This design was run with a modified .lib file in place of the original IHP SG13G2 PDK's. Gate delays, capacitances and power were changed (see the excerpt below), so these are not the results of the original IHP SG13G2. The PDK's .lef, .gds and wire RC files are unchanged.

===== config.mk =====
export PLATFORM = ihp-sg13g2
export DESIGN_NAME = spi_reg_master
export DESIGN_NICKNAME = d
export VERILOG_FILES = /design/src/rtl/spi_reg_master.sv
export SDC_FILE = /design/constraint.sdc
export NUM_CORES = 1
export LEC_CHECK = 0
export BUFFER_PORTS_ARGS = -buffer_cell sg13g2_buf_2
export CORE_MARGIN = 25
export CORE_UTILIZATION = 25
export CTS_CLUSTER_SIZE = 4
export DETAILED_ROUTE_END_ITERATION = 12
export LIB_FILES = /design/modified/sg13g2_stdcell_typ_1p20V_25C.lib
export PLACE_DENSITY = 0.52
export SETUP_SLACK_MARGIN = 0.1
export SKIP_CTS_REPAIR_TIMING = 1
export SYNTH_ARGS = -nofsm -noshare
export SYNTH_HDL_FRONTEND = slang
export SYNTH_SLANG_ARGS = --single-unit

===== constraint.sdc =====
create_clock -name clk -period 1.3 [get_ports clk]
set_clock_uncertainty 0.2 [all_clocks]
set_input_delay 0.26 -clock clk [delete_from_list [all_inputs] [get_ports clk]]
set_output_delay 0.26 -clock clk [all_outputs]
set_load 0.1 [all_outputs]

===== src/rtl/spi_reg_master.sv =====
// SPI mode-3 initiator for the 40-bit register-access frame {wr_data, rw, addr}.
// SCK, MOSI and CS are registered outputs derived from the system clock.
module spi_reg_master #(
  parameter int CLK_DIV  = 4,
  parameter int CS_SETUP = 2,
  parameter int CS_HOLD  = 2,
  parameter int CS_IDLE  = 4
) (
  input  logic        clk,
  input  logic        rst,
  input  logic        start,
  input  logic        rw,
  input  logic [6:0]  addr,
  input  logic [31:0] wr_data,
  output logic        busy,
  output logic        done,
  output logic [31:0] rd_data,
  output logic        sck,
  output logic        mosi,
  input  logic        miso,
  output logic        cs_n
);

  typedef enum logic [2:0] {
    IDLE,
    SETUP,
    BIT_LO,
    BIT_HI,
    HOLD,
    GAP
  } state_t;

  localparam logic [15:0] SETUP_LAST = 16'(CS_SETUP - 1);
  localparam logic [15:0] HALF_LAST  = 16'(CLK_DIV - 1);
  localparam logic [15:0] HOLD_LAST  = 16'(CS_HOLD - 1);
  localparam logic [15:0] IDLE_LAST  = 16'(CS_IDLE - 1);

  state_t      state;
  logic [15:0] cnt;
  logic [5:0]  bit_cnt;
  logic [39:0] tx;
  logic [39:0] rx;

  // cnt times every phase; bit_cnt tracks which of the 40 bits is on the wire.
  always_ff @(posedge clk) begin
    done <= 1'b0;
    if (rst) begin
      state   <= IDLE;
      cnt     <= '0;
      bit_cnt <= '0;
      tx      <= '0;
      rx      <= '0;
      busy    <= 1'b0;
      done    <= 1'b0;
      rd_data <= '0;
      sck     <= 1'b1;
      mosi    <= 1'b0;
      cs_n    <= 1'b1;
    end else begin
      case (state)
        IDLE: begin
          if (start) begin
            tx      <= {wr_data, rw, addr};
            bit_cnt <= '0;
            cnt     <= '0;
            cs_n    <= 1'b0;
            busy    <= 1'b1;
            state   <= SETUP;
          end
        end
        SETUP: begin
          if (cnt == SETUP_LAST) begin
            cnt   <= '0;
            sck   <= 1'b0;
            mosi  <= tx[39];
            state <= BIT_LO;
          end else begin
            cnt <= cnt + 16'd1;
          end
        end
        BIT_LO: begin
          if (cnt == HALF_LAST) begin
            cnt   <= '0;
            sck   <= 1'b1;
            rx    <= {rx[38:0], miso};
            state <= BIT_HI;
          end else begin
            cnt <= cnt + 16'd1;
          end
        end
        BIT_HI: begin
          if (cnt == HALF_LAST) begin
            cnt <= '0;
            // The final bit leaves SCK high so the frame ends on a rising edge.
            if (bit_cnt == 6'd39) begin
              state <= HOLD;
            end else begin
              sck     <= 1'b0;
              tx      <= {tx[38:0], 1'b0};
              mosi    <= tx[38];
              bit_cnt <= bit_cnt + 6'd1;
              state   <= BIT_LO;
            end
          end else begin
            cnt <= cnt + 16'd1;
          end
        end
        HOLD: begin
          if (cnt == HOLD_LAST) begin
            cnt     <= '0;
            cs_n    <= 1'b1;
            mosi    <= 1'b0;
            done    <= 1'b1;
            rd_data <= rx[39:8];
            state   <= GAP;
          end else begin
            cnt <= cnt + 16'd1;
          end
        end
        GAP: begin
          if (cnt == IDLE_LAST) begin
            cnt   <= '0;
            busy  <= 1'b0;
            state <= IDLE;
          end else begin
            cnt <= cnt + 16'd1;
          end
        end
        default: state <= IDLE;
      endcase
    end
  end

endmodule


===== ihp-sg13g2_excerpts/config.mk =====
# From ihp-sg13g2/config.mk (excerpt)
# The design's config.mk overrides what is set with ?=.
export DONT_USE_CELLS += \
sg13g2_lgcp_1 \
sg13g2_sighold \
sg13g2_slgcp_1 \
sg13g2_dfrbp_2
export IO_PLACER_V ?= Metal2
export IO_PLACER_H ?= Metal3
export MIN_ROUTING_LAYER    ?= Metal2
export MAX_ROUTING_LAYER    ?= Metal5

===== ihp-sg13g2_excerpts/tech.lef =====
# From ihp-sg13g2/lef/sg13g2_tech.lef (excerpt)
LAYER Metal1
  TYPE ROUTING ;
  DIRECTION HORIZONTAL ;
  PITCH 0.42 ;
  WIDTH 0.16 ;
END Metal1
LAYER Metal2
  TYPE ROUTING ;
  DIRECTION VERTICAL ;
  PITCH 0.48 ;
  WIDTH 0.20 ;
END Metal2
LAYER Metal3
  TYPE ROUTING ;
  DIRECTION HORIZONTAL ;
  PITCH 0.42 ;
  WIDTH 0.20 ;
END Metal3
LAYER Metal4
  TYPE ROUTING ;
  DIRECTION VERTICAL ;
  PITCH 0.48 ;
  WIDTH 0.20 ;
END Metal4
LAYER Metal5
  TYPE ROUTING ;
  DIRECTION HORIZONTAL ;
  PITCH 0.42 ;
  WIDTH 0.20 ;
END Metal5
# From ihp-sg13g2/lef/sg13g2_stdcell.lef (excerpt)
SITE CoreSite
  CLASS CORE ;
  SIZE 0.48 BY 3.78 ;
END CoreSite

===== ihp-sg13g2_excerpts/setRC.tcl =====
# From ihp-sg13g2/setRC.tcl (excerpt)
# kohm/um and pF/um, for estimates until the routed wires are extracted.
set_layer_rc -layer Metal2 -resistance 2.53519E-03 -capacitance 1.69121E-04
set_layer_rc -layer Metal3 -resistance 1.54329E-03 -capacitance 1.82832E-04
set_layer_rc -layer Metal4 -resistance 6.31424E-04 -capacitance 1.66454E-04
set_layer_rc -layer Metal5 -resistance 6.84051E-04 -capacitance 8.57431E-05
set_wire_rc -signal -resistance 2.07259E-03 -capacitance 1.73072E-04
set_wire_rc -clock -resistance 2.48603E-03 -capacitance 1.44812E-04

===== ihp-sg13g2_excerpts/modified/cells.lib =====
/* Modified .lib (not the original IHP SG13G2 values) */
/* An excerpt, not the whole library; the values are the modified ones that the flow read. It holds,
   for a selection of cell families, the type with the most total area after synthesis of the first
   run. It also covers part of the worst setup path after synthesis of the first run. Some of that
   path's arcs have their delay table, with only the index points near the path's slews and loads.
   Further tables are examples, with their first few index points only. Other cells, attributes and
   tables are omitted. */
/* /design/modified/sg13g2_stdcell_typ_1p20V_25C.lib (modified) */
library (sg13g2_stdcell_typ_1p20V_25C) {
  delay_model : table_lookup;
  capacitive_load_unit (1,pf);
  leakage_power_unit : "1pW";
  time_unit : "1ns";
  voltage_unit : "1V";
  nom_voltage : 1.2;
  power_lut_template (POWER_7x7ds1) {
    variable_1 : input_transition_time;
    variable_2 : total_output_net_capacitance;
  }
  lu_table_template (TIMING_DELAY_7x7ds1) {
    variable_1 : input_net_transition;
    variable_2 : total_output_net_capacitance;
  }
  power_lut_template (passive_POWER_7x1ds1) {
    variable_1 : input_transition_time;
  }
  cell (sg13g2_a21oi_1) {
    area : 9.072;
    cell_leakage_power : 114.477;
    pin (Y) {
      direction : "output";
      function : "!((A1*A2)+B1)";
      timing () {
        related_pin : "A2";
        timing_sense : negative_unate;
        timing_type : combinational;
        cell_rise (TIMING_DELAY_7x7ds1) {
          index_1 ("0.0186, 0.0966, 0.174");
          index_2 ("0.001, 0.0234");
          values ( \
            "0.0357146, 0.121193", \
            "0.0540309, 0.142764", \
            "0.0650884, 0.160859" \
          );
        }
      }
      internal_power () {
        related_pin : "B1";
        rise_power (POWER_7x7ds1) {
          index_1 ("0.0186, 0.0966");
          index_2 ("0.001, 0.0234");
          values ( \
            "0.00235911, 0.00282981", \
            "0.00229658, 0.00256801" \
          );
        }
      }
    }
    pin (A1) {
      direction : "input";
      capacitance : 0.00331531;
    }
    pin (A2) {
      direction : "input";
      capacitance : 0.00335444;
    }
    pin (B1) {
      direction : "input";
      capacitance : 0.00316612;
    }
  }
  cell (sg13g2_and2_1) {
    area : 9.072;
    cell_leakage_power : 155.499;
    pin (X) {
      direction : "output";
      function : "(A*B)";
    }
    pin (A) {
      direction : "input";
      capacitance : 0.00233916;
    }
    pin (B) {
      direction : "input";
      capacitance : 0.00233323;
    }
  }
  cell (sg13g2_and3_1) {
    area : 12.7008;
    pin (X) {
      direction : "output";
      function : "(A*B*C)";
      timing () {
        related_pin : "C";
        timing_sense : positive_unate;
        timing_type : combinational;
        cell_rise (TIMING_DELAY_7x7ds1) {
          index_1 ("0.0966, 0.174");
          index_2 ("0.001, 0.0234");
          values ( \
            "0.14652, 0.230892", \
            "0.169585, 0.255575" \
          );
        }
      }
    }
    pin (A) {
      direction : "input";
      capacitance : 0.00233286;
    }
    pin (B) {
      direction : "input";
      capacitance : 0.00231326;
    }
    pin (C) {
      direction : "input";
      capacitance : 0.00232068;
    }
  }
  cell (sg13g2_buf_16) {
    area : 45.36;
    pin (X) {
      direction : "output";
      function : "A";
      timing () {
        related_pin : "A";
        timing_sense : positive_unate;
        timing_type : combinational;
        cell_rise (TIMING_DELAY_7x7ds1) {
          index_1 ("0.0186, 0.0966, 0.174");
          index_2 ("0.001, 0.3744");
          values ( \
            "0.0548502, 0.127343", \
            "0.0917378, 0.1654", \
            "0.115665, 0.191304" \
          );
        }
      }
    }
    pin (A) {
      direction : "input";
      capacitance : 0.0196074;
    }
  }
  cell (sg13g2_buf_8) {
    area : 23.5872;
    cell_leakage_power : 1163.72;
    pin (X) {
      direction : "output";
      function : "A";
      timing () {
        related_pin : "A";
        timing_sense : positive_unate;
        timing_type : combinational;
        cell_rise (TIMING_DELAY_7x7ds1) {
          index_1 ("0.0186, 0.0966");
          index_2 ("0.001, 0.1872");
          values ( \
            "0.054753, 0.126137", \
            "0.0918049, 0.164341" \
          );
        }
      }
    }
    pin (A) {
      direction : "input";
      capacitance : 0.00985065;
    }
  }
  cell (sg13g2_dfrbpq_1) {
    area : 48.9888;
    cell_leakage_power : 678.986;
    pin (Q) {
      direction : "output";
      function : "IQ";
      timing () {
        related_pin : "CLK";
        timing_sense : non_unate;
        timing_type : rising_edge;
        cell_fall (TIMING_DELAY_7x7ds1) {
          index_1 ("0.0186, 0.0966");
          index_2 ("0.001, 0.0234, 0.039, 0.0648");
          values ( \
            "0.145028, 0.196571, 0.229107, 0.282807", \
            "0.18038, 0.232042, 0.264707, 0.318379" \
          );
        }
      }
    }
    pin (CLK) {
      direction : "input";
      capacitance : 0.00324053;
      internal_power () {
        rise_power (passive_POWER_7x1ds1) {
          index_1 ("0.0186, 0.0966, 0.174");
          values ( \
            "0.013919, 0.0134322, 0.0134655" \
          );
        }
      }
    }
    pin (D) {
      direction : "input";
      capacitance : 0.00166096;
    }
    pin (RESET_B) {
      direction : "input";
      capacitance : 0.00595139;
    }
    ff (IQ,IQN) {
      clear : "RESET_B'";
      clocked_on : "CLK";
      next_state : "D";
    }
  }
  cell (sg13g2_inv_1) {
    area : 5.4432;
    cell_leakage_power : 69.3035;
    pin (Y) {
      direction : "output";
      function : "!(A)";
      timing () {
        related_pin : "A";
        timing_sense : negative_unate;
        timing_type : combinational;
        cell_rise (TIMING_DELAY_7x7ds1) {
          index_1 ("0.0186, 0.0966");
          index_2 ("0.001, 0.0234, 0.039");
          values ( \
            "0.0183026, 0.0755582, 0.114042", \
            "0.0354517, 0.113367, 0.153384" \
          );
        }
      }
    }
    pin (A) {
      direction : "input";
      capacitance : 0.00272408;
    }
  }
  cell (sg13g2_mux2_1) {
    area : 18.144;
    cell_leakage_power : 192.144;
    pin (X) {
      direction : "output";
      function : "(!S*A0)+(S*A1)";
      timing () {
        related_pin : "A0";
        timing_sense : positive_unate;
        timing_type : combinational;
        cell_rise (TIMING_DELAY_7x7ds1) {
          index_1 ("0.0186, 0.0966");
          index_2 ("0.001, 0.0234");
          values ( \
            "0.0668757, 0.126655", \
            "0.0969375, 0.156998" \
          );
        }
      }
    }
    pin (A0) {
      direction : "input";
      capacitance : 0.00325324;
    }
    pin (A1) {
      direction : "input";
      capacitance : 0.00337499;
    }
    pin (S) {
      direction : "input";
      capacitance : 0.00590886;
    }
  }
  cell (sg13g2_nand2_1) {
    area : 7.2576;
    cell_leakage_power : 72.3086;
    pin (Y) {
      direction : "output";
      function : "!(A*B)";
      internal_power () {
        related_pin : "B";
        rise_power (POWER_7x7ds1) {
          index_1 ("0.0186, 0.0966, 0.174");
          index_2 ("0.001, 0.0234");
          values ( \
            "0.00354858, 0.00381698", \
            "0.00327106, 0.00356933", \
            "0.0034827, 0.00345715" \
          );
        }
      }
    }
    pin (A) {
      direction : "input";
      capacitance : 0.00409802;
    }
    pin (B) {
      direction : "input";
      capacitance : 0.00422893;
    }
  }
  cell (sg13g2_nand3b_1) {
    area : 12.7008;
    pin (Y) {
      direction : "output";
      function : "!(!A_N*B*C)";
      timing () {
        related_pin : "C";
        timing_sense : negative_unate;
        timing_type : combinational;
        cell_fall (TIMING_DELAY_7x7ds1) {
          index_1 ("0.0186, 0.0966");
          index_2 ("0.001, 0.0234, 0.039");
          values ( \
            "0.0385502, 0.125639, 0.185297", \
            "0.0545419, 0.145249, 0.205226" \
          );
        }
      }
    }
    pin (A_N) {
      direction : "input";
      capacitance : 0.00315604;
    }
    pin (B) {
      direction : "input";
      capacitance : 0.00422179;
    }
    pin (C) {
      direction : "input";
      capacitance : 0.00424557;
    }
  }
  cell (sg13g2_nor2_1) {
    area : 7.2576;
    cell_leakage_power : 124.385;
    pin (Y) {
      direction : "output";
      function : "!(A+B)";
    }
    pin (A) {
      direction : "input";
      capacitance : 0.00310149;
    }
    pin (B) {
      direction : "input";
      capacitance : 0.00297744;
    }
  }
  cell (sg13g2_nor4_2) {
    area : 21.7728;
    pin (Y) {
      direction : "output";
      function : "!(A+B+C+D)";
      timing () {
        related_pin : "B";
        timing_sense : negative_unate;
        timing_type : combinational;
        cell_rise (TIMING_DELAY_7x7ds1) {
          index_1 ("0.0186, 0.0966, 0.174");
          index_2 ("0.001, 0.0468, 0.078");
          values ( \
            "0.10853, 0.388833, 0.577037", \
            "0.134407, 0.416066, 0.604647", \
            "0.15125, 0.437725, 0.626704" \
          );
        }
      }
    }
    pin (A) {
      direction : "input";
      capacitance : 0.00587406;
    }
    pin (B) {
      direction : "input";
      capacitance : 0.0058315;
    }
    pin (C) {
      direction : "input";
      capacitance : 0.0057855;
    }
    pin (D) {
      direction : "input";
      capacitance : 0.00564465;
    }
  }
  cell (sg13g2_o21ai_1) {
    area : 9.072;
    cell_leakage_power : 181.095;
    pin (Y) {
      direction : "output";
      function : "!((A1+A2)*B1)";
      timing () {
        related_pin : "A1";
        timing_sense : negative_unate;
        timing_type : combinational;
        cell_rise (TIMING_DELAY_7x7ds1) {
          index_1 ("0.0186, 0.0966");
          index_2 ("0.001, 0.0234");
          values ( \
            "0.05481, 0.183374", \
            "0.0781856, 0.209946" \
          );
        }
      }
    }
    pin (A1) {
      direction : "input";
      capacitance : 0.00404586;
    }
    pin (A2) {
      direction : "input";
      capacitance : 0.00400872;
    }
    pin (B1) {
      direction : "input";
      capacitance : 0.00385156;
    }
  }
  cell (sg13g2_or4_1) {
    area : 14.5152;
    cell_leakage_power : 206.021;
    pin (X) {
      direction : "output";
      function : "(A+B+C+D)";
      timing () {
        related_pin : "A";
        timing_sense : positive_unate;
        timing_type : combinational;
        cell_rise (TIMING_DELAY_7x7ds1) {
          index_1 ("0.0186, 0.0966");
          index_2 ("0.001, 0.0234");
          values ( \
            "0.0439075, 0.0891742", \
            "0.0719095, 0.117077" \
          );
        }
      }
    }
    pin (A) {
      direction : "input";
      capacitance : 0.00339008;
    }
    pin (B) {
      direction : "input";
      capacitance : 0.00327127;
    }
    pin (C) {
      direction : "input";
      capacitance : 0.00322835;
    }
    pin (D) {
      direction : "input";
      capacitance : 0.0031208;
    }
  }
  cell (sg13g2_tiehi) {
    area : 7.2576;
    cell_leakage_power : 49.3562;
    pin (L_HI) {
      direction : "output";
      function : "1";
    }
  }
  cell (sg13g2_xnor2_1) {
    area : 14.5152;
    cell_leakage_power : 216.191;
    pin (Y) {
      direction : "output";
      function : "!(A^B)";
      timing () {
        related_pin : "A";
        timing_sense : non_unate;
        timing_type : combinational;
        cell_rise (TIMING_DELAY_7x7ds1) {
          index_1 ("0.0186, 0.0966, 0.174");
          index_2 ("0.001, 0.0234");
          values ( \
            "0.0386212, 0.132355", \
            "0.0581758, 0.155194", \
            "0.0703235, 0.174921" \
          );
        }
      }
    }
    pin (A) {
      direction : "input";
      capacitance : 0.00567801;
    }
    pin (B) {
      direction : "input";
      capacitance : 0.00513919;
    }
  }
}

Results with the modified .lib:
### After elaboration in Yosys (flattened, before gate mapping)

Index checks and enable logic that the tools add are counted.

| operators by class | value |
|---|---|
| add/sub/neg operators | 2 |
| equality and inequality tests | 15 |
| multiplexer cells | 36 |
| bitwise logic cells | 1 |
| reduce and logical (&&, ||, !) cells | 19 |

Operators with widths:

| operator | number |
|---|---|
| $mux 40 | 3 |
| $pmux 40 s2 | 1 |
| $mux 16 | 3 |
| $pmux 16 s3 | 1 |
| $mux 3 | 7 |
| $mux 6 | 3 |
| $pmux 3 s6 | 1 |
| $add 16x1->16 const B | 1 |
| $eq 16x1->1 const B | 1 |
| $eq 16x2->1 const B | 1 |
| $ne 2x2->1 const B | 7 |
| $mux 1 | 12 |
| $pmux 6 s2 | 1 |
| $reduce_and 5->1 | 2 |
| $reduce_bool 3->1 | 3 |
| $add 6x1->6 const B | 1 |
| $eq 3x2->1 const B | 2 |
| $eq 3x3->1 const B | 2 |
| $eq 6x6->1 const B | 1 |
| $pmux 1 s3 | 2 |
| $reduce_and 2->1 | 3 |
| $reduce_and 3->1 | 2 |
| $reduce_and 6->1 | 1 |
| $reduce_bool 2->1 | 3 |
| 7 further kinds | 9 |

| storage, ports and cells | value |
|---|---|
| flip-flop bits (word level) | 142 |
| input port bits | 44 |
| logic and storage cells | 84 |

### Depth between registers and ports, before layout

Gate-level depths: netlist of the first run.

| depth | value |
|---|---|
| depth after elaboration | 4 |
| gate-level depth with buffers | 9 |

### Worst setup path after synthesis of the first run

OpenSTA, ideal clock, no wires.

| timing path | value |
|---|---|
| path type | flip-flop to flip-flop |
| start | register cnt[8] |
| end | register bit_cnt[3] |
| library setup time | 0.114 ns |
| data arrival time | 1.112 ns |
| required time | 0.986 ns |
| setup slack | -0.126 ns |
| stages on the path, launching flop included | 9 |
| buffers on the path | 3 |
| period minus slack after synthesis | 1.426 ns |
| cell sequence | dfrbpq_1 nor4_2 and3_1 buf_8 and4_1 buf_8 buf_16 nand3b_1 a21oi_1 |

| between the ends | value |
|---|---|
| longest elaborated chain between the ends | 3 |

RTL lines:

| item | line | RTL |
|---|---|---|
| start, declared | 39 | `logic [15:0] cnt;` |
| start signal, assigned | 78 | `cnt <= cnt + 16'd1;` |
| start signal, assigned | 88 | `cnt <= cnt + 16'd1;` |
| start signal, assigned | 105 | `cnt <= cnt + 16'd1;` |
| $eq 16x2->1 | 92 | `if (cnt == HALF_LAST) begin` |
| $ne 2x2->1 (no line) | -- |  |
| $reduce_and 4->1 (no line) | -- |  |
| end signal, assigned | 101 | `bit_cnt <= bit_cnt + 6'd1;` |
| end, declared | 40 | `logic [5:0] bit_cnt;` |

No other way between the ends.
A chain may end at the register's enable or synchronous reset.

### Final worst setup path of the first run

| timing path | value |
|---|---|
| start | register cnt[7] |
| end | register tx[36] |

| between the ends | value |
|---|---|
| longest elaborated chain between the ends | 3 |

RTL lines:

| item | line | RTL |
|---|---|---|
| $eq 16x2->1 | 92 |  |
| $ne 2x2->1 (no line) | -- |  |
| $reduce_and 4->1 (no line) | -- |  |
| end signal, assigned | 63 | `tx <= {wr_data, rw, addr};` |
| end signal, assigned | 99 | `tx <= {tx[38:0], 1'b0};` |
| end, declared | 41 | `logic [39:0] tx;` |

No other way between the ends.

### The excerpt's cells in the synthesized netlist of the first run

Instances and area:

| library cell | number | total area (um^2) |
|---|---|---|
| dfrbpq_1 | 142 | 6,956.4 |
| nand2_1 | 162 | 1,175.7 |
| a21oi_1 | 129 | 1,170.3 |
| buf_8 | 14 | 330.2 |
| nor2_1 | 31 | 225.0 |
| o21ai_1 | 12 | 108.9 |
| nor4_2 | 4 | 87.1 |
| nand3b_1 | 6 | 76.2 |
| xnor2_1 | 5 | 72.6 |
| inv_1 | 13 | 70.8 |
| or4_1 | 4 | 58.1 |
| and2_1 | 5 | 45.4 |
| buf_16 | 1 | 45.4 |
| and3_1 | 3 | 38.1 |
| mux2_1 | 1 | 18.1 |
| tiehi | 1 | 7.3 |
| types not in the excerpt (18) | 210 | 2,054.2 |
| all cells | 743 | 12,539.6 |

### Slew, load and delay along the worst setup path after synthesis of the first run

OpenSTA, ideal clock, no wires.

| launch | value |
|---|---|
| path type | flip-flop to flip-flop |
| clock arrival at the launching flip-flop | 0.0000 ns |

Arcs:

| library cell | timing arc | edges | slew at the input (ns) | output load (pF) | arc delay (ns) | output arrival (ns) |
|---|---|---|---|---|---|---|
| dfrbpq_1 | CLK to Q | rise to fall | 0.0000 | 0.0236 | 0.1886 | 0.1886 |
| nor4_2 | B to Y | fall to rise | 0.0746 | 0.0107 | 0.1865 | 0.3750 |
| and3_1 | C to X | rise to rise | 0.1564 | 0.0100 | 0.1988 | 0.5738 |
| buf_8 | A to X | rise to rise | 0.0669 | 0.0280 | 0.0881 | 0.6619 |
| and4_1 | B to X | rise to rise | 0.0289 | 0.0100 | 0.1831 | 0.8451 |
| buf_8 | A to X | rise to rise | 0.0734 | 0.0565 | 0.1023 | 0.9474 |
| buf_16 | A to X | rise to rise | 0.0424 | 0.0376 | 0.0732 | 1.0207 |
| nand3b_1 | C to Y | rise to fall | 0.0239 | 0.0033 | 0.0486 | 1.0693 |
| a21oi_1 | A2 to Y | fall to rise | 0.0390 | 0.0016 | 0.0430 | 1.1123 |

| end of the path | value |
|---|---|
| data arrival time | 1.1123 ns |
| required time | 0.9864 ns |
| setup slack | -0.1259 ns |

Results with the modified .lib:
==> results of run 1 <==
[synthesized netlist by cell type, types with 2 or more instances]
cell      number
nand2_1      162
dfrbpq_1     142
a21oi_1      129
nand3_1       56
a22oi_1       41
buf_1         32
nor2_1        31
buf_2         21
buf_8         14
inv_1         13
o21ai_1       12
nand4_1       11
nor3_1        10
nor4_1         9
nand3b_1       6
and2_1         5
nor2b_1        5
xnor2_1        5
xor2_1         5
a21o_1         4
buf_4          4
nor4_2         4
or4_1          4
and3_1         3
or3_1          3
a221oi_1       2
nand2b_1       2
nor2_2         2
[cell type report]
class,count,area share [%]
tie cells,142,5.322
clock buffers,63,8.424
flip-flops and latches,142,36.33
repair buffers,316,23.51
inverters,13,0.3654
multi-input cells,515,26.05
[placed cells by master, fill, tap and decap left out, types with 4 or more instances in the layout]
master / n
nor3_2: 4
xor2_1: 5
nor2_2: 7
nor4_2: 9
nand2_2: 61
nor3_1: 6
and2_1: 4
dfrbpq_1: 99
a21oi_2: 11
nand3_1: 56
buf_2: 95
buf_8: 103
nor4_1: 4
inv_1: 13
or4_1: 4
buf_16: 28
buf_4: 18
a21oi_1: 118
tiehi: 142
nand2_1: 101
dlygate4sd3_1: 42
xnor2_1: 5
nand4_1: 11
nand3b_1: 6
a22oi_1: 41
nor2_1: 26
dfrbpq_2: 43
o21ai_1: 12
buf_1: 93
[per-stage QoR]
stage	std cells	cell area (sq um)	worst slack, ns	power (mW)
floorplan	884	13950	-0.08971	8.097
global placement	1057	15570	-0.2184	8.391
detailed placement	1059	15580	-0.2266	8.395
CTS	1122	17220	-0.2322	16.06
global route	1191	19360	-0.2209	16.54
finish	1191	19360	-0.1520	16.14
[registers in the layout, indices dropped and copies added (netlist names), 3 cells and up]
register / count
bit_cnt: 6
rd_data: 32
state: 3
rx: 40
cnt: 16
tx: 40
[power by group through the flow]
stage,logic [mW],registers [mW],clock network [mW]
after floorplan,0.375,7.72,0
final,0.856,7.67,7.61
after global routing,0.922,7.67,7.94
after CTS,0.683,7.65,7.72
after detailed placement,0.681,7.71,0
after global placement,0.678,7.71,0
[logic make-up (layout without fill, tap and decap cells)]
| logic type | count (synthesis) | in the layout | share of synthesized area, % |
|---|---|---|---|
| buf+inv | 85 | 392 | 7.394 |
| flops | 142 | 142 | 55.48 |
| mux | 1 | 1 | 0.1447 |
| simple gates | 316 | 316 | 21.39 |
| compound gates | 188 | 188 | 14.38 |
| other cells | 1 | 142 | 0.05788 |
| xor+xnor | 10 | 10 | 1.158 |
[per-layer routing]
| metal | vias to the layer above | GRT usage (%) | share of wire [%] |
|---|---|---|---|
| Metal2 | 2680 | 10.95 | 55 |
| Metal3 | 68 | 7.784 | 44 |
| Metal4 | 3 | 0.05066 | 1.4 |
| Metal1 | 3434 | - | - |
| Metal5 | - | 0 | 0.022 |
[final timing paths]
path / from / end / slack, ns / cells past startpoint
min reg2reg: rx[3]$_SDFFE_PP0P_ / rx[3]$_SDFFE_PP0P_ / 0.05 / 2
max: cnt[7]$_SDFFE_PP0P_ / tx[36]$_SDFFE_PP0P_ / -0.15 / 7
min: start / cnt[2]$_SDFFE_PP0P_ / 0.005 / 5
max reg2reg: cnt[7]$_SDFFE_PP0P_ / tx[36]$_SDFFE_PP0P_ / -0.15 / 7
[critical path, cell delays in order (launching register included)]
cell and delay, ns:
dfrbpq_2 0.17, nor4_2 0.17, and3_2 0.23, and4_1 0.22, buf_4 0.15, buf_1 0.10, a22oi_1 0.05, a21oi_1 0.04
==> impl_metrics.toml, run 1 <==
[timing]
slew_violations = 0
fin_crit_ns = 1.452
setup_ws_ns = -0.1520
worst_pin_slew_ns = 0.2171
hold_violations = 0
setup_viol = 126
drv_fanout = 1
post-route-period-util_pct = 111.7
maxSlewHeadroom_pct = 91.34
max_freq_mhz = 688.7
rsz0062_at_grt = "true"
hold_ws_ns = 0.005329
fin_setup_tns_ns = -13.90

[setup_path]
critical_path_arrival_ns = 1.52
crit_type = "reg -> reg"
cp_max_fo = 8
end_kind = "register"
critPathRequiredTime_ns = 1.37
cp-start-kind = "register"

[routing]
vias = 6185
metal4_wirelength_um = 380
drcViolationCount = 0
metal3_length_mm = 11.84
avgRoutedWirePerCell_um = 22.64
wl_mm = 26.96
wl_metal2_mm = 14.73
drt_iter0_drc = 247
via_per_inst = 5.193
first_pass_iters = 5
ant_nets = 0

[floorplan]
core_area_sq_mm = 0.04893
ios = 81
die_x_um = 274.0
initial_core_util_pct = 25.63
dieArea_sq_mm = 0.07506
die_y_um = 274.0
n_tap_cell = 0
std_cell_rows = 58

[hold_path]
hp-class = "in -> reg"

[layout]
fin_nets = 1223
regArea_sq_mm = 0.007034
diodes = 0
fill_cells = 3037
fin_util_pct = 39.57
flow.area_growth_from_synthesis_pct = 54.40
drive_above_1_share_pct = 32.33
multiInputGateArea_sq_mm = 0.005044

[run_status]
status = "complete, but fails checks"
violations = "fanout limit, setup timing"

[flow_run]
drv_cap = 0

[synthesis]
synth_top_area_cell = "dfrbpq_1"
ys_ff_latch = 142
yosysTopAreaCellShare_pct = 55.48
synth.distinct_cells = 34
syn_area_sq_mm = 0.01254
synthTopCellsByArea = "dfrbpq_1 (55%), nand2_1 (9.4%), a21oi_1 (9.3%)"
synth_area_per_cell_sq_um = 16.88
synth_cells = 743
ys_seq_area_share_pct = 55.48
yosysWarnings = 1
yosys_most_used_dff = "dfrbpq_1"

[grt]
antenna_found_initial = 0
overflow = 0
grt_start_max_net_pins = 17
grt.total_usage_pct = 4.620
grt_pass1_wl_mm = 41.44
grt_pass1_vias = 6425

[placement]
hpwl_mm = 20.04
io_buffers = 80
gp_congestion = 0.4842

[clock_network]
cts_root_buf = "buf_8"
htreeDepth = 5
numClockSinks = 142
cts_tree = "done"
cts.clk_slew.worst_paths_ns = 0.03
cts_buffer_depth = 3
cts_made_buffers = 49
clk_latency_ns = 0.39

[power_and_ir_drop]
p_comb_share_pct = 5.3
clockPowerShare_pct = 47.2
p_int_mw = 13.93
power_switching_mw = 2.200
cellLeakagePower_nw = 1885
ir_drop_mv = 17.41
p_sw_share_pct = 13.63
pwr-share-seq_pct = 47.5
p_per_area_mw_per_mm2 = 833.3
No activity file was read; power rests on OpenSTA's default activity.
==> inputs of run 2 (changes only) <==
--- a/config.mk
+++ b/config.mk
@@ -12,8 +12,10 @@
 export DETAILED_ROUTE_END_ITERATION = 12
 export LIB_FILES = /design/modified/sg13g2_stdcell_typ_1p20V_25C.lib
 export PLACE_DENSITY = 0.52
+export REMOVE_ABC_BUFFERS = 1
 export SETUP_SLACK_MARGIN = 0.1
 export SKIP_CTS_REPAIR_TIMING = 1
+export SLEW_MARGIN = 10
 export SYNTH_ARGS = -nofsm -noshare
 export SYNTH_HDL_FRONTEND = slang
 export SYNTH_SLANG_ARGS = --single-unit
Results with the modified .lib:
==> run 2 against run 1 <==
The flow still finishes with violations (fanout limit, setup timing). Critical endpoint is now rx[4]$_SDFFE_PP0P_. Non-clock buffer count up 5. Wire length up 3.2%. Fmax down 1.9%.
==> impl_metrics.toml, run 2 (synthesis gave the netlist of run 1 again) <==
[floorplan]
die_x_um = 274.0
n_tap_cell = 0
initial_core_util_pct = 25.63
dieArea_sq_mm = 0.07506
core_area_sq_mm = 0.04893
die_y_um = 274.0
ios = 81
std_cell_rows = 58

[layout]
fill_cells = 3008
drive_above_1_share_pct = 30.18
fin_nets = 1228
flow.area_growth_from_synthesis_pct = 56.83
mostFrequentLayoutCells = "tiehi (142), nand2_1 (140), a21oi_1 (108)"
diodes = 0
final_common_cell = "tiehi"
top_regs = "rx x40, tx x40, rd_data x32"
design_area_sq_mm = 0.01967

[run_status]
violations = "fanout limit, setup timing"
status = "complete, but fails checks"

[setup_path]
cp_max_fo = 8
critPathRequiredTime_ns = 1.38
crit_type = "reg -> reg"
crit_start = "cnt[4]$_SDFFE_PP0P_"
cp-start-kind = "register"
end_kind = "register"
r2r-start = "cnt[4]$_SDFFE_PP0P_"
critical_path_arrival_ns = 1.56

[hold_path]
hold_start = "rst"
hp-class = "in -> reg"

[routing]
via_per_inst = 5.331
avgRoutedWirePerCell_um = 23.28
drt_iter0_drc = 374
ant_nets = 0
first_pass_iters = 4
wl_mm = 27.84
vias = 6376
drcViolationCount = 0

[clock_network]
htreeDepth = 5
cts_root_buf = "buf_8"
clk_latency_ns = 0.39
cts_tree = "done"
cts_buffer_depth = 3
cts.clk_slew.worst_paths_ns = 0.03
numClockSinks = 142
cts_made_buffers = 49

[flow_run]
drv_cap = 0

[grt]
grt_start_max_net_pins = 17
antenna_found_initial = 0
grt_pass1_vias = 6446
grt_pass1_wl_mm = 41.09
grt.total_usage_pct = 4.620
overflow = 0

[power_and_ir_drop]
ir_drop_mv = 19.09
total_power_mw = 16.17
p_per_area_mw_per_mm2 = 821.9
cellLeakagePower_nw = 1888

[placement]
hpwl_mm = 20.02
gp_congestion = 0.4571
io_buffers = 80
dpl-instance-area_sq_mm = 0.01539

[timing]
worst_pin_slew_ns = 0.2153
max_freq_mhz = 675.6
setup_viol = 127
fin_crit_ns = 1.480
setup_ws_ns = -0.1801
hold_violations = 0
rsz0062_at_grt = "true"
post-route-period-util_pct = 113.9
maxSlewHeadroom_pct = 91.41
slew_violations = 0
drv_fanout = 1
fin_setup_tns_ns = -17.71
==> run 2: worst paths after layout <==
path,end,slack [ns],cells past startpoint
setup / recovery,rx[4]$_SDFFE_PP0P_,-0.18,8
hold / removal,cnt[6]$_SDFFE_PP0P_,0.01,3
setup reg to reg,rx[4]$_SDFFE_PP0P_,-0.18,8
hold reg to reg,rx[2]$_SDFFE_PP0P_,0.05,2
==> run 2: through the flow <==
stage / cells / worst slack (ns) / util [%] / hold WS [ns]
detailed placement: 1062 / -0.2461 / 31.44 / 0.04264
global placement: 1059 / -0.2737 / 31.40 / 0.04124
finish: 1196 / -0.1801 / 40.19 / 0.01366
floorplan: 812 / -2.054 / - / 0.03359
CTS: 1125 / -0.2665 / 34.78 / -0.2121
global route: 1196 / -0.2913 / 40.19 / 0.008026
==> run 2: area by class of cell <==
cell class                      count  area, sq um  area share [%]
Clock buffer                       63         1631           8.293
Inverter                           13        70.76          0.3598
Multi-Input combinational cell    515         4950           25.17
Sequential cell                   142         7036           35.77
Tie cell                          142         1031           5.240
Timing Repair Buffer              321         4950           25.17
==> run 2: metal layers <==
metal | up-vias | track usage (%) | routed length (um)
Metal1 | 3450 | - | -
Metal2 | 2826 | 11.26 | 15690
Metal3 | 100 | 7.574 | 11650
Metal4 | 0 | 0 | 493
Metal5 | - | 0 | 0
==> run 2: power breakdown <==
group	internal (mW)	switching [mW]
sequential	7.62	0.0469
combinational	0.498	0.374
clock	5.83	1.80
total	13.9	2.22
==> run 2: worst max-delay path: stages (launching register included) <==
cell and delay [ns]:
dfrbpq_2 0.19, nor3_1 0.20, nand4_1 0.17, nor4_2 0.19, buf_2 0.17, buf_8 0.10, buf_16 0.08, nand2_1 0.04
a21oi_2 0.04
==> inputs of run 3 (changes only) <==
--- a/config.mk
+++ b/config.mk
@@ -13,7 +13,7 @@
 export LIB_FILES = /design/modified/sg13g2_stdcell_typ_1p20V_25C.lib
 export PLACE_DENSITY = 0.52
 export REMOVE_ABC_BUFFERS = 1
-export SETUP_SLACK_MARGIN = 0.1
+export SETUP_SLACK_MARGIN = 0.02
 export SKIP_CTS_REPAIR_TIMING = 1
 export SLEW_MARGIN = 10
 export SYNTH_ARGS = -nofsm -noshare
Results with the modified .lib:
==> run 3 against run 2 <==
The run still ends with fanout limit, setup timing unresolved. Register-to-register slack barely moved. Sequential share of layout area rose by 0.84 points. Hold slack got worse by 0.0033 ns. Final area fell by 3.2%. Combinational power fell by 2.5%. Cell count fell by 0.50%. Count of clock-buffer cells in the layout did not move.
==> impl_metrics.toml, run 3 (synthesis gave the netlist of run 1 again) <==
[run_status]
status = "complete, but fails checks"
violations = "fanout limit, setup timing"

[timing]
slew_violations = 0
hold_violations = 0
post-route-period-util_pct = 113.7
fin_crit_ns = 1.479
drv_fanout = 1
setup_viol = 127
maxSlewHeadroom_pct = 90.69
fin_setup_tns_ns = -17.22
worst_pin_slew_ns = 0.2334
setup_ws_ns = -0.1786
max_freq_mhz = 676.3
rsz0062_at_grt = "true"

[clock_network]
cts_buffer_depth = 3
clk_latency_ns = 0.39
cts.clk_slew.worst_paths_ns = 0.03
numClockSinks = 142
cts_root_buf = "buf_8"
htreeDepth = 5
cts_made_buffers = 49
cts_tree = "done"

[layout]
top_regs = "rx x40, tx x40, rd_data x32"
multiInputGateArea_sq_mm = 0.004913
fin_nets = 1222
regArea_sq_mm = 0.006973
diodes = 0
mostFrequentLayoutCells = "nand2_1 (142), tiehi (142), dfrbpq_1 (133)"
fill_cells = 3063
flow.area_growth_from_synthesis_pct = 51.85
drive_above_1_share_pct = 26.64

[placement]
hpwl_mm = 20.02
io_buffers = 80
gp_congestion = 0.4571

[routing]
ant_nets = 0
drt_iter0_drc = 361
first_pass_iters = 4
drcViolationCount = 0
avgRoutedWirePerCell_um = 23.29
via_per_inst = 5.340
vias = 6355
wl_mm = 27.72

[setup_path]
cpLargestDelayFamily = "simple AND/OR/NAND/NOR gates"
cp-start-kind = "register"
crit_chain = "nor3_1 > nand4_1 > nor4_2 > buf_2 > buf_8 > buf_16 > nand2_1 > a21oi_2"
crit_buf_inv = 3
critPathRequiredTime_ns = 1.37
cpPeakStageDelay_ns = 0.20
cp_max_fo = 8
end_kind = "register"
critical_path_arrival_ns = 1.55
crit_type = "reg -> reg"
cpMaxStageDelayCell = "nor3_1"

[grt]
grt_pass1_vias = 6446
grt_pass1_wl_mm = 41.09
grt_start_max_net_pins = 17
overflow = 0
grt.total_usage_pct = 4.620
antenna_found_initial = 0

[floorplan]
dieArea_sq_mm = 0.07506
ios = 81
std_cell_rows = 58
die_y_um = 274.0
n_tap_cell = 0
die_x_um = 274.0
core_area_sq_mm = 0.04893
initial_core_util_pct = 25.63

[power_and_ir_drop]
ir_drop_mv = 19.11
p_per_area_mw_per_mm2 = 846.5
cellLeakagePower_nw = 1881
total_power_mw = 16.12

[flow_run]
drv_cap = 0

[hold_path]
hp-class = "in -> reg"
==> run 3: changes by cell type in the layout (fill, tap and decap cells not counted), sizes merged <==
cell | previous run | this run
buf | 341 | 335
==> run 3: final timing paths <==
kind / from / end / slack, ns / cells past startpoint
max: cnt[4]$_SDFFE_PP0P_ / rx[4]$_SDFFE_PP0P_ / -0.18 / 8
min: rst / cnt[6]$_SDFFE_PP0P_ / 0.01 / 3
max reg2reg: cnt[4]$_SDFFE_PP0P_ / rx[4]$_SDFFE_PP0P_ / -0.18 / 8
min reg2reg: rd_data[18]$_SDFFE_PP0P_ / rd_data[18]$_SDFFE_PP0P_ / 0.05 / 2
==> run 3: worst min-delay path, stage by stage <==
cell and delay, ns:
buf_2 0.12, nand2b_1 0.12, nor2_1 0.06
==> run 3: final cells by class <==
cell class	instances	share of cell area (%)
clock buffer	63	8.565
timing repair buffer	315	23.24
sequential	142	36.61
tie	142	5.412
multi-input combinational	515	25.80
inverter	13	0.3716
==> run 3: stage by stage <==
step	instance area, sq um	std cells	utilization (%)	setup slack [ns]	hold slack (ns)
final	19040	1190	38.92	-0.1786	0.01041
after global routing	19040	1190	38.92	-0.2977	0.001458
after CTS	17020	1125	34.78	-0.2665	-0.2121
after detailed placement	15390	1062	31.44	-0.2461	0.04264
after global placement	15360	1059	31.40	-0.2737	0.04124
after floorplan	12710	812	-	-2.054	0.03359
==> run 3: per-layer routing <==
metal / track usage [%] / routed length, um / vias to the layer above
Metal2: 11.26 / 15520 / 2833
Metal1: - / - / 3435
Metal3: 7.574 / 11640 / 85
Metal4: 0 / 549 / 2
Metal5: 0 / 7 / -
==> run 3: power breakdown <==
part / total [mW] / switching [mW] / internal, mW
Combinational: 0.850 / 0.372 / 0.478
Clock: 7.62 / 1.79 / 5.83
Sequential: 7.65 / 0.0442 / 7.61
